<file path="src/rtl/mul_pkg.sv">
// Shared types for the 16-bit repeated-addition multiplier.
// State encoding and datapath width used by control and datapath.
package mul_pkg;

  localparam int DATA_W = 16;

  typedef enum logic [2:0] {
    IDLE   = 3'd0,
    LOAD_A = 3'd1,
    LOAD_B = 3'd2,
    MULT   = 3'd3,
    DONE   = 3'd4
  } state_t;

endpackage

</file>
<file path="src/rtl/mul_ctrl.sv">
// Control FSM for the repeated-addition multiplier.
// Loads A then B over a shared bus, iterates P += A until B is zero.
module mul_ctrl
  import mul_pkg::*;
(
  input  logic clk,
  input  logic rst_n,
  input  logic start,
  input  logic abort,
  input  logic op_valid,
  output logic op_ready,
  input  logic eqz,
  output logic LdA,
  output logic LdB,
  output logic LdP,
  output logic clrP,
  output logic decB,
  output logic busy,
  output logic res_valid,
  input  logic res_ready
);

  state_t state;
  state_t nxt;

  // State register; reset drops straight back to IDLE.
  always_ff @(posedge clk or negedge rst_n) begin
    if (!rst_n) begin
      state <= IDLE;
    end else begin
      state <= nxt;
    end
  end

  // Next state and strobes; operand loads follow op_valid in the same cycle.
  always_comb begin
    nxt       = state;
    op_ready  = 1'b0;
    LdA       = 1'b0;
    LdB       = 1'b0;
    LdP       = 1'b0;
    clrP      = 1'b0;
    decB      = 1'b0;
    busy      = 1'b1;
    res_valid = 1'b0;
    unique case (state)
      IDLE: begin
        busy = 1'b0;
        if (start) begin
          nxt = LOAD_A;
        end
      end
      LOAD_A: begin
        if (abort) begin
          nxt  = IDLE;
          clrP = 1'b1;
        end else begin
          op_ready = 1'b1;
          LdA      = op_valid;
          if (op_valid) begin
            nxt = LOAD_B;
          end
        end
      end
      LOAD_B: begin
        if (abort) begin
          nxt  = IDLE;
          clrP = 1'b1;
        end else begin
          op_ready = 1'b1;
          LdB      = op_valid;
          clrP     = op_valid;
          if (op_valid) begin
            nxt = MULT;
          end
        end
      end
      MULT: begin
        if (abort) begin
          nxt  = IDLE;
          clrP = 1'b1;
        end else if (eqz) begin
          nxt = DONE;
        end else begin
          LdP  = 1'b1;
          decB = 1'b1;
        end
      end
      DONE: begin
        res_valid = 1'b1;
        if (abort) begin
          nxt  = IDLE;
          clrP = 1'b1;
        end else if (res_ready) begin
          nxt = IDLE;
        end
      end
      default: begin
        nxt  = IDLE;
        busy = 1'b0;
      end
    endcase
  end

endmodule

</file>
<file path="config.mk">
export PLATFORM = asap7
export DESIGN_NAME = mul_ctrl
export DESIGN_NICKNAME = d
export VERILOG_FILES = /design/src/rtl/mul_pkg.sv /design/src/rtl/mul_ctrl.sv
export SDC_FILE = /design/constraint.sdc
export NUM_CORES = 1
export LEC_CHECK = 0
export BUFFER_PORTS_ARGS = -buffer_cell BUFx3_ASAP7_75t_R
export CAP_MARGIN = 20
export CORE_AREA = 0.8 0.8 4.9 5.1
export CORNER = TC
export CTS_CLUSTER_SIZE = 20
export DETAILED_ROUTE_END_ITERATION = 10
export DIE_AREA = 0 0 5.7 5.9
export GPL_ROUTABILITY_DRIVEN = 0
export RECOVER_POWER = 100
export SYNTH_ARGS = -nofsm -noshare
export SYNTH_HDL_FRONTEND = slang
export SYNTH_SLANG_ARGS = --single-unit
export TNS_END_PERCENT = 5
</file>
<file path="constraint.sdc">
# times in ps, capacitances in fF
create_clock -name clk -period 320 [get_ports clk]
set_clock_uncertainty 10 [all_clocks]
set_input_delay 64 -clock clk [delete_from_list [all_inputs] [get_ports clk]]
set_output_delay 64 -clock clk [all_outputs]
set_load 5 [all_outputs]
</file>
==> flow_summary.json, run 1 <==
{
  "status": "finished, final reports clean",
  "relSlewSlack_pct": 76.3,
  "cp.required_ps": 246,
  "syn_inst": 40,
  "synthToLayoutAreaGrowth_pct": 43.9,
  "synth_top_flop_cell": "DFFASRHQNx1",
  "peakVddDrop_mv": 3.62,
  "synth_comb_area_leader": "simple AND/OR/NAND/NOR gates",
  "ys_types": 21,
  "start_util_pct": 28.4,
  "finalSetupViolCount": 0,
  "reg_top3": "state: 3 flops",
  "cap_violations": 0,
  "clkPwrFrac_pct": 18.5,
  "synth_xor_area_share_pct": 7.21,
  "cts_resized": 0,
  "core_um2": 16.4,
  "p_int_mw": 0.0547,
  "post-cts-setup-buffers": 0,
  "crit_chain": "BUFx2 > INVx1 > AND3x1 > OR2x2 > AO32x1 > BUFx2",
  "wl_per_cell_um": 1.09,
  "fin_cells": 88,
  "rsz0062_at_grt": "false",
  "worstSetupPathDepth": 6,
  "post_synth.cell_area_avg_um2": 0.116,
  "cts_tree": "done",
  "synth_compound_area_share_pct": 19.4,
  "fin_tns_setup_ps": 0,
  "power.leakage_nw": 5.05,
  "path_common_cell": "BUFx2",
  "ioPinCount": 15,
  "worstPathMaxFanout": 10,
  "vias_per_cell": 4.67,
  "dp_cells": 83,
  "finalHoldViolations": 0,
  "drv_slew": 0,
  "critPathSlowestCell": "DFFASRHQNx1",
  "vias": 411,
  "ctsHoldBuffers": 0,
  "fillers": 108,
  "pwr-share-seq_pct": 19.1,
  "fin_ws_ps": 13.7,
  "share_comb_of_total_power_pct": 62.4,
  "cp-end-kind": "output pin",
  "drt-total-wl_um": 96,
  "cts_buffer_depth": 2,
  "clock-root-buffer": "BUFx2",
  "critical-path-max-stage-delay_ps": 53,
  "final_area_um2": 6.69,
  "pre_cts_ws_ps": 42.3,
  "fin_crit_sh_pct": 95.7,
  "synth_fa_ha_area_share_pct": 0,
  "die-area_um2": 33.6,
  "drc": 0,
  "max_freq_mhz": 3270,
  "grt.total_usage_pct": 3.96,
  "hpwl_um": 74.5,
  "firstDrtPassIters": 2,
  "numClockSinks": 3,
  "cts_buffers": 3,
  "p_per_area_nw_per_um2": 14700,
  "row_count": 15,
  "crit_buf_inv": 3,
  "switching_share_pct": 44.4,
  "tightest_slew_ps": 75.9,
  "ant_nets": 0,
  "grt_max_degree": 11,
  "dieHeight_um": 5.90,
  "grt_pass1_wl_um": 168,
  "worstPathArrival_ps": 232,
  "synth-seq-area-share_pct": 24.5,
  "syn_area_um2": 4.65,
  "power.switching_mw": 0.0437,
  "fin_crit_ps": 306,
  "clk_latency_ps": 34,
  "drt_iter0_drc": 10,
  "top_register": "state",
  "largest_reg_flops": 3,
  "path_clk_slew_ps": 10,
  "die_w_um": 5.70,
  "grt_pass1_vias": 399,
  "synth_warnings": 1,
  "crit_family": "buffers and inverters",
  "htree_num_levels": 1,
  "synth_common_cells": "7 x INVx1, 4 x AND3x1",
  "synth_top_area_share_pct": 24.5,
  "io_buffers": 14,
  "synthSimpleGateAreaFrac_pct": 30.4,
  "yosysTopAreaCell": "DFFASRHQNx1",
  "diodes": 0,
  "critical_path_class": "reg -> out",
  "nets": 66,
  "overflow": 0,
  "reg2reg_depth": 5,
  "placed_area_um2": 6.42,
  "synth_seq_cells": 3,
  "netlist_top_cells_area": "DFFASRHQNx1 24%, BUFx6f 9.4%, AND3x1 7.5%",
  "synth.most_common_cell": "INVx1",
  "min_path_type": "in -> async",
  "async_flop_share_pct": 100,
  "drive_gt1_share_pct": 48.3,
  "cp-start-kind": "register"
}
[final cells by class]
| class | instances | area, um^2 | area share [%] |
|---|---|---|---|
| Tap cell | 30 | 0.875 | 13.1 |
| Tie cell | 3 | 0.131 | 1.96 |
| Inverter | 7 | 0.306 | 4.58 |
| Multi-Input combinational cell | 25 | 2.65 | 39.7 |
| Clock buffer | 4 | 0.292 | 4.36 |
| Sequential cell | 3 | 1.14 | 17.0 |
| Timing Repair Buffer | 16 | 1.30 | 19.4 |
[per-layer routing]
layer  wire (um)  vias up  global-route usage [%]
M1             -      170                       -
M2            42      213                    8.85
M3            45       23                    6.80
M4             7        5                    2.34
M5             2        0                    1.45
M6             0        0                       0
M7             0        -                       0
[power groups by stage]
| stage | logic, mW | clock network [mW] | registers (mW) |
|---|---|---|---|
| global route | 0.0645 | 0.0198 | 0.0193 |
| global placement | 0.0593 | 0 | 0.0220 |
| floorplan | 0.0586 | 0 | 0.0148 |
| detailed placement | 0.0595 | 0 | 0.0220 |
| CTS | 0.0596 | 0.0185 | 0.0219 |
| finish | 0.0614 | 0.0182 | 0.0188 |
[logic make-up after synthesis]
group                     after synthesis
AOI/OAI and AO/OA                       8
xor gates and xnor gates                2
buffers and inverters                  11
DFF                                     3
other                                   1
and+or+nand+nor                        15
[worst register-to-register path: cells and delay by family, from the launching register on]
kind            cells  stage delay [ps]
flops               1               86
compound gates      2               57
simple gates        2               50
xor+xnor            1               36
[worst paths after layout]
kind                                           start                   end  slack (ps)
worst min-delay path                           rst_n  state[0]$_DFFE_PN0P_          10
min in group clk                                 eqz  state[2]$_DFFE_PN0P_          44
worst max-delay path            state[1]$_DFFE_PN0P_                  clrP          14
worst max register to register  state[0]$_DFFE_PN0P_  state[0]$_DFFE_PN0P_          64
max in group asynchronous                      rst_n  state[2]$_DFFE_PN0P_         276
worst min register to register  state[0]$_DFFE_PN0P_  state[0]$_DFFE_PN0P_          96
[placed cells by master (no fill, tap or decap)]
cell type / count
DFFASRHQNx1: 3
OR5x2: 1
AND5x1: 1
TIEHIx1: 3
AND3x1: 4
AND4x1: 1
XNOR2x2: 1
OR3x1: 2
INVx1: 7
AOI21x1: 1
BUFx3: 9
XNOR2x1: 1
OA211x2: 3
BUFx2: 11
OR2x2: 1
AO21x2: 1
OA21x2: 1
AO32x1: 2
NAND2x1: 1
NOR2x1: 3
OR4x1: 1
[per-stage QoR]
step | hold slack, ps | util, % | total power, mW
5_1_grt | 8.24 | 40.8 | 0.104
4_1_cts | 8.33 | 40.9 | 0.100
3_5_place_dp | 46.0 | 39.1 | 0.0815
3_3_place_gp | 45.8 | 39.1 | 0.0813
6_report | 10.5 | 40.8 | 0.0984
2_1_floorplan | 32.8 | - | 0.0734
(Power assumes the default switching activity.)
==> inputs of run 2 (changes only) <==
--- a/config.mk
+++ b/config.mk
@@ -13,6 +13,7 @@
 export DETAILED_ROUTE_END_ITERATION = 10
 export DIE_AREA = 0 0 5.7 5.9
 export GPL_ROUTABILITY_DRIVEN = 0
+export GPL_TIMING_DRIVEN = 0
 export RECOVER_POWER = 100
 export SYNTH_ARGS = -nofsm -noshare
 export SYNTH_HDL_FRONTEND = slang
==> run 2 against run 1 <==
Against the previous run: worst hold slack gained 0.16 ps; combinational power grew 16%; first-iteration DRC count shrank 70%; largest power group unchanged; wire length grew 2.1%; critical path depth shrank 1; clock power is essentially flat; via count grew 1.9%; non-clock buffer count grew 2.
==> flow_summary.json, run 2 (synthesized netlist as in run 1, its figures left out) <==
{
  "status": "finished, final reports clean",
  "final_cell_mix": "13 x BUFx2, 7 x INVx1, 6 x BUFx3",
  "tightest_slew_ps": 37.9,
  "hpwl_um": 78.3,
  "critical_path_class": "reg -> out",
  "top_register": "state",
  "finalHoldViolations": 0,
  "drt-total-wl_um": 98,
  "cap_violations": 0,
  "cts_tree": "done",
  "drive_gt1_share_pct": 50.0,
  "fin_crit_sh_pct": 94.4,
  "vias": 419,
  "numClockSinks": 3,
  "finalSetupViolCount": 0,
  "die_w_um": 5.70,
  "rsz0062_at_grt": "false",
  "regToRegSetupSlack_ps": 78,
  "multi_input_area_um2": 2.65,
  "p_per_area_nw_per_um2": 14900,
  "min_path_type": "in -> async",
  "final_common_cell": "BUFx2",
  "power.leakage_nw": 5.71,
  "vias_per_cell": 4.66,
  "worstPathMaxFanout": 10,
  "largest_reg_flops": 3,
  "fillers": 110,
  "grt.total_usage_pct": 4.20,
  "drv_slew": 0,
  "grt_pass1_wl_um": 174,
  "r2r-start": "state[1]$_DFFE_PN0P_",
  "row_count": 15,
  "nets": 68,
  "worstPathArrival_ps": 228,
  "relSlewSlack_pct": 88.2,
  "endpoint": "decB",
  "cts_resized": 0,
  "fin_crit_ps": 302,
  "wl_per_cell_um": 1.09,
  "die-area_um2": 33.6,
  "cp-start-kind": "register",
  "ant_nets": 0,
  "firstDrtPassIters": 2,
  "ioPinCount": 15,
  "synthToLayoutAreaGrowth_pct": 50.8,
  "fin_tns_setup_ps": 0,
  "cts_buffer_depth": 2,
  "ctsHoldBuffers": 0,
  "cp-end-kind": "output pin",
  "cts_buffers": 3,
  "dieHeight_um": 5.90,
  "reg2reg_to": "state[0]$_DFFE_PN0P_",
  "grt_pass1_vias": 398,
  "start_util_pct": 28.4,
  "max_freq_mhz": 3310,
  "regArea_um2": 1.14,
  "startpoint": "state[1]$_DFFE_PN0P_",
  "post-cts-setup-buffers": 0,
  "path_clk_slew_ps": 9,
  "clock-root-buffer": "BUFx2",
  "peakVddDrop_mv": 3.49,
  "grt_max_degree": 11,
  "finish.utilization_pct": 42.8,
  "io_buffers": 14,
  "cp.required_ps": 246,
  "drc": 0,
  "reg2reg_depth": 6,
  "htree_num_levels": 1,
  "overflow": 0,
  "core_um2": 16.4,
  "diodes": 0,
  "reg_top3": "state: 3 flops",
  "drt_iter0_drc": 3,
  "clk_latency_ps": 34
}
[run 2: worst min path at each step]
stage	startpoint	to	slack, ps	cells past startpoint
after floorplan	rst_n	state[0]$_DFFE_PN0P_	33	0
after global placement	rst_n	state[0]$_DFFE_PN0P_	46	1
after detailed placement	rst_n	state[0]$_DFFE_PN0P_	46	1
after CTS	rst_n	state[0]$_DFFE_PN0P_	8	1
after global routing	rst_n	state[0]$_DFFE_PN0P_	8	1
final	rst_n	state[0]$_DFFE_PN0P_	11	1
[run 2: cell type report]
type	count	area share, %
buffer	4	7.28
clock buffer	4	4.16
inverter	7	4.37
multi-input combinational	25	37.8
sequential	3	16.2
tap	30	12.5
tie	3	1.87
timing repair buffer	14	15.8
[run 2: report_power, final]
group | internal (mW) | switching [mW] | total, mW
clock | 0.0124 | 0.00564 | 0.0181
combinational | 0.0338 | 0.0376 | 0.0714
sequential | 0.0132 | 0.00157 | 0.0148
[run 2: stage by stage]
step	area, um^2	setup WS [ps]	hold slack, ps	power, mW	instances
CTS	7.13	16.0	8.25	0.108	90
global placement	6.84	49.5	45.8	0.0895	86
finish	7.01	17.9	10.6	0.104	90
floorplan	4.74	42.9	32.8	0.0734	42
global route	7.01	10.1	8.09	0.110	90
detailed placement	6.84	49.7	45.9	0.0897	86
[run 2: metal layers]
| metal | wire, um | vias to the layer above | GRT usage, % |
|---|---|---|---|
| M7 | 0 | - | 0 |
| M3 | 42 | 26 | 7.10 |
| M4 | 13 | 8 | 3.20 |
| M5 | 4 | 0 | 2.37 |
| M1 | - | 175 | - |
| M6 | 0 | 0 | 0 |
| M2 | 38 | 210 | 8.22 |
[run 2: critical path, stage by stage, from the launching register on]
cell,delay (ps)
DFFASRHQNx1,58
BUFx6f,27
OR5x2,54
INVx1,13
BUFx2,19
BUFx3,22
==> inputs of run 3 (changes only) <==
--- a/config.mk
+++ b/config.mk
@@ -9,6 +9,7 @@
 export CAP_MARGIN = 20
 export CORE_AREA = 0.8 0.8 4.9 5.1
 export CORNER = TC
+export CTS_BUF_LIST = BUFx4_ASAP7_75t_R BUFx8_ASAP7_75t_R
 export CTS_CLUSTER_SIZE = 20
 export DETAILED_ROUTE_END_ITERATION = 10
 export DIE_AREA = 0 0 5.7 5.9
==> run 3 against run 2 <==
Against the previous run: cell count is 1.1% higher; final area grew 3.1%; power increased by 10%; combinational power is 1% higher; critical endpoint unchanged; largest power group unchanged.
==> flow_summary.json, run 3 (synthesized netlist as in run 1, its figures left out) <==
{
  "reg2reg_depth": 6,
  "hpwl_um": 78.3,
  "grt.total_usage_pct": 4.22,
  "peakVddDrop_mv": 4.02,
  "core_um2": 16.4,
  "grt_max_degree": 11,
  "path_clk_slew_ps": 10,
  "min_path_type": "in -> async",
  "grt_pass1_wl_um": 175,
  "cap_violations": 0,
  "drive_gt1_share_pct": 50.8,
  "numClockSinks": 3,
  "regToRegSetupSlack_ps": 79,
  "reg_top3": "state: 3 flops",
  "r2r-start": "state[1]$_DFFE_PN0P_",
  "worstPathMaxFanout": 10,
  "drt-total-wl_um": 100,
  "cp.required_ps": 246,
  "largest_reg_flops": 3,
  "diodes": 0,
  "final_cell_mix": "8 x BUFx2, 8 x BUFx3, 7 x INVx1",
  "vias": 432,
  "drc": 0,
  "max_freq_mhz": 3210,
  "start_util_pct": 28.4,
  "startpoint": "state[1]$_DFFE_PN0P_",
  "holdWs_ps": 16.0,
  "crit_chain": "BUFx6f > OR5x2 > INVx1 > BUFx2 > BUFx3",
  "critPathSlowestCell": "DFFASRHQNx1",
  "cts_buffer_depth": 2,
  "tightest_slew_ps": 38.9,
  "reg2reg_to": "state[0]$_DFFE_PN0P_",
  "critical_path_class": "reg -> out",
  "fin_crit_sh_pct": 97.4,
  "finalHoldViolations": 0,
  "row_count": 15,
  "endpoint": "decB",
  "dp_cells": 86,
  "cts_buffers": 3,
  "die-area_um2": 33.6,
  "overflow": 0,
  "rsz0062_at_grt": "false",
  "status": "finished, final reports clean",
  "vias_per_cell": 4.75,
  "post-cts-setup-buffers": 0,
  "firstDrtPassIters": 3,
  "nets": 69,
  "dieHeight_um": 5.90,
  "critical-path-max-stage-delay_ps": 58,
  "io_buffers": 14,
  "synthToLayoutAreaGrowth_pct": 55.5,
  "fin_tns_setup_ps": 0,
  "fin_cells": 91,
  "clock-root-buffer": "BUFx4",
  "cp-end-kind": "output pin",
  "drt_iter0_drc": 11,
  "drv_slew": 0,
  "htree_num_levels": 1,
  "cp-start-kind": "register",
  "die_w_um": 5.70,
  "grt_pass1_vias": 401,
  "top_register": "state",
  "wl_per_cell_um": 1.10,
  "worstPathArrival_ps": 238,
  "p_per_area_nw_per_um2": 15900,
  "relSlewSlack_pct": 87.8,
  "ant_nets": 0,
  "finalSetupViolCount": 0,
  "clk_latency_ps": 44,
  "fin_crit_ps": 312,
  "power.leakage_nw": 6.09,
  "ioPinCount": 15,
  "cts_tree": "done",
  "fin_total_pwr_mw": 0.115
}
run 3: what timing repair did:
item,CTS,global route
hold buffers,1,0
gates resized for setup,0,0
endpoints found under the hold margin,3,0
run 3: cell type report:
cell class | instances | area, um^2
Inverter | 7 | 0.306
Fill cell | 108 | 9.17
Tie cell | 3 | 0.131
Clock buffer | 4 | 0.408
Buffer | 4 | 0.510
Sequential cell | 3 | 1.14
Timing Repair Buffer | 15 | 1.21
Tap cell | 30 | 0.875
Multi-Input combinational cell | 25 | 2.65
run 3: critical path: cells and delay by family, from the launching register on:
| family | cells | cell delay, ps |
|---|---|---|
| and+or+nand+nor | 1 | 54 |
| DFF | 1 | 58 |
| buffers and inverters | 4 | 80 |
run 3: per-layer routing:
layer | part of all wire [%] | up-vias | GRT usage [%] | wire length, um
M1 | - | 177 | - | -
M3 | 43 | 24 | 7.10 | 43
M7 | 0 | - | 0 | 0
M6 | 0 | 0 | 0 | 0
M2 | 38 | 223 | 8.32 | 38
M4 | 13 | 8 | 3.20 | 13
M5 | 4.0 | 0 | 2.37 | 4
run 3: how the worst min path moves through the flow:
| stage | endpoint | start | depth (start not counted) | slack [ps] |
|---|---|---|---|---|
| floorplan | state[0]$_DFFE_PN0P_ | rst_n | 0 | 33 |
| global placement | state[0]$_DFFE_PN0P_ | rst_n | 1 | 46 |
| detailed placement | state[0]$_DFFE_PN0P_ | rst_n | 1 | 46 |
| CTS | state[0]$_DFFE_PN0P_ | rst_n | 2 | 14 |
| global route | state[0]$_DFFE_PN0P_ | rst_n | 2 | 15 |
| finish | state[0]$_DFFE_PN0P_ | rst_n | 2 | 16 |
run 3: metrics by stage:
step / util (%) / instance area [um^2] / setup WS (ps)
floorplan: - / 4.74 / 42.9
global placement: 41.7 / 6.84 / 49.5
detailed placement: 41.7 / 6.84 / 49.7
CTS: 44.6 / 7.32 / 6.36
global route: 44.1 / 7.23 / 1.36
finish: 44.1 / 7.23 / 8.39
run 3: report_power, final:
part / internal [mW] / switching [mW] / leakage, nW
combinational: 0.0346 / 0.0378 / 5.14
clock: 0.0220 / 0.00569 / 0.477
sequential: 0.0132 / 0.00157 / 0.470
total: 0.0698 / 0.0450 / 6.09
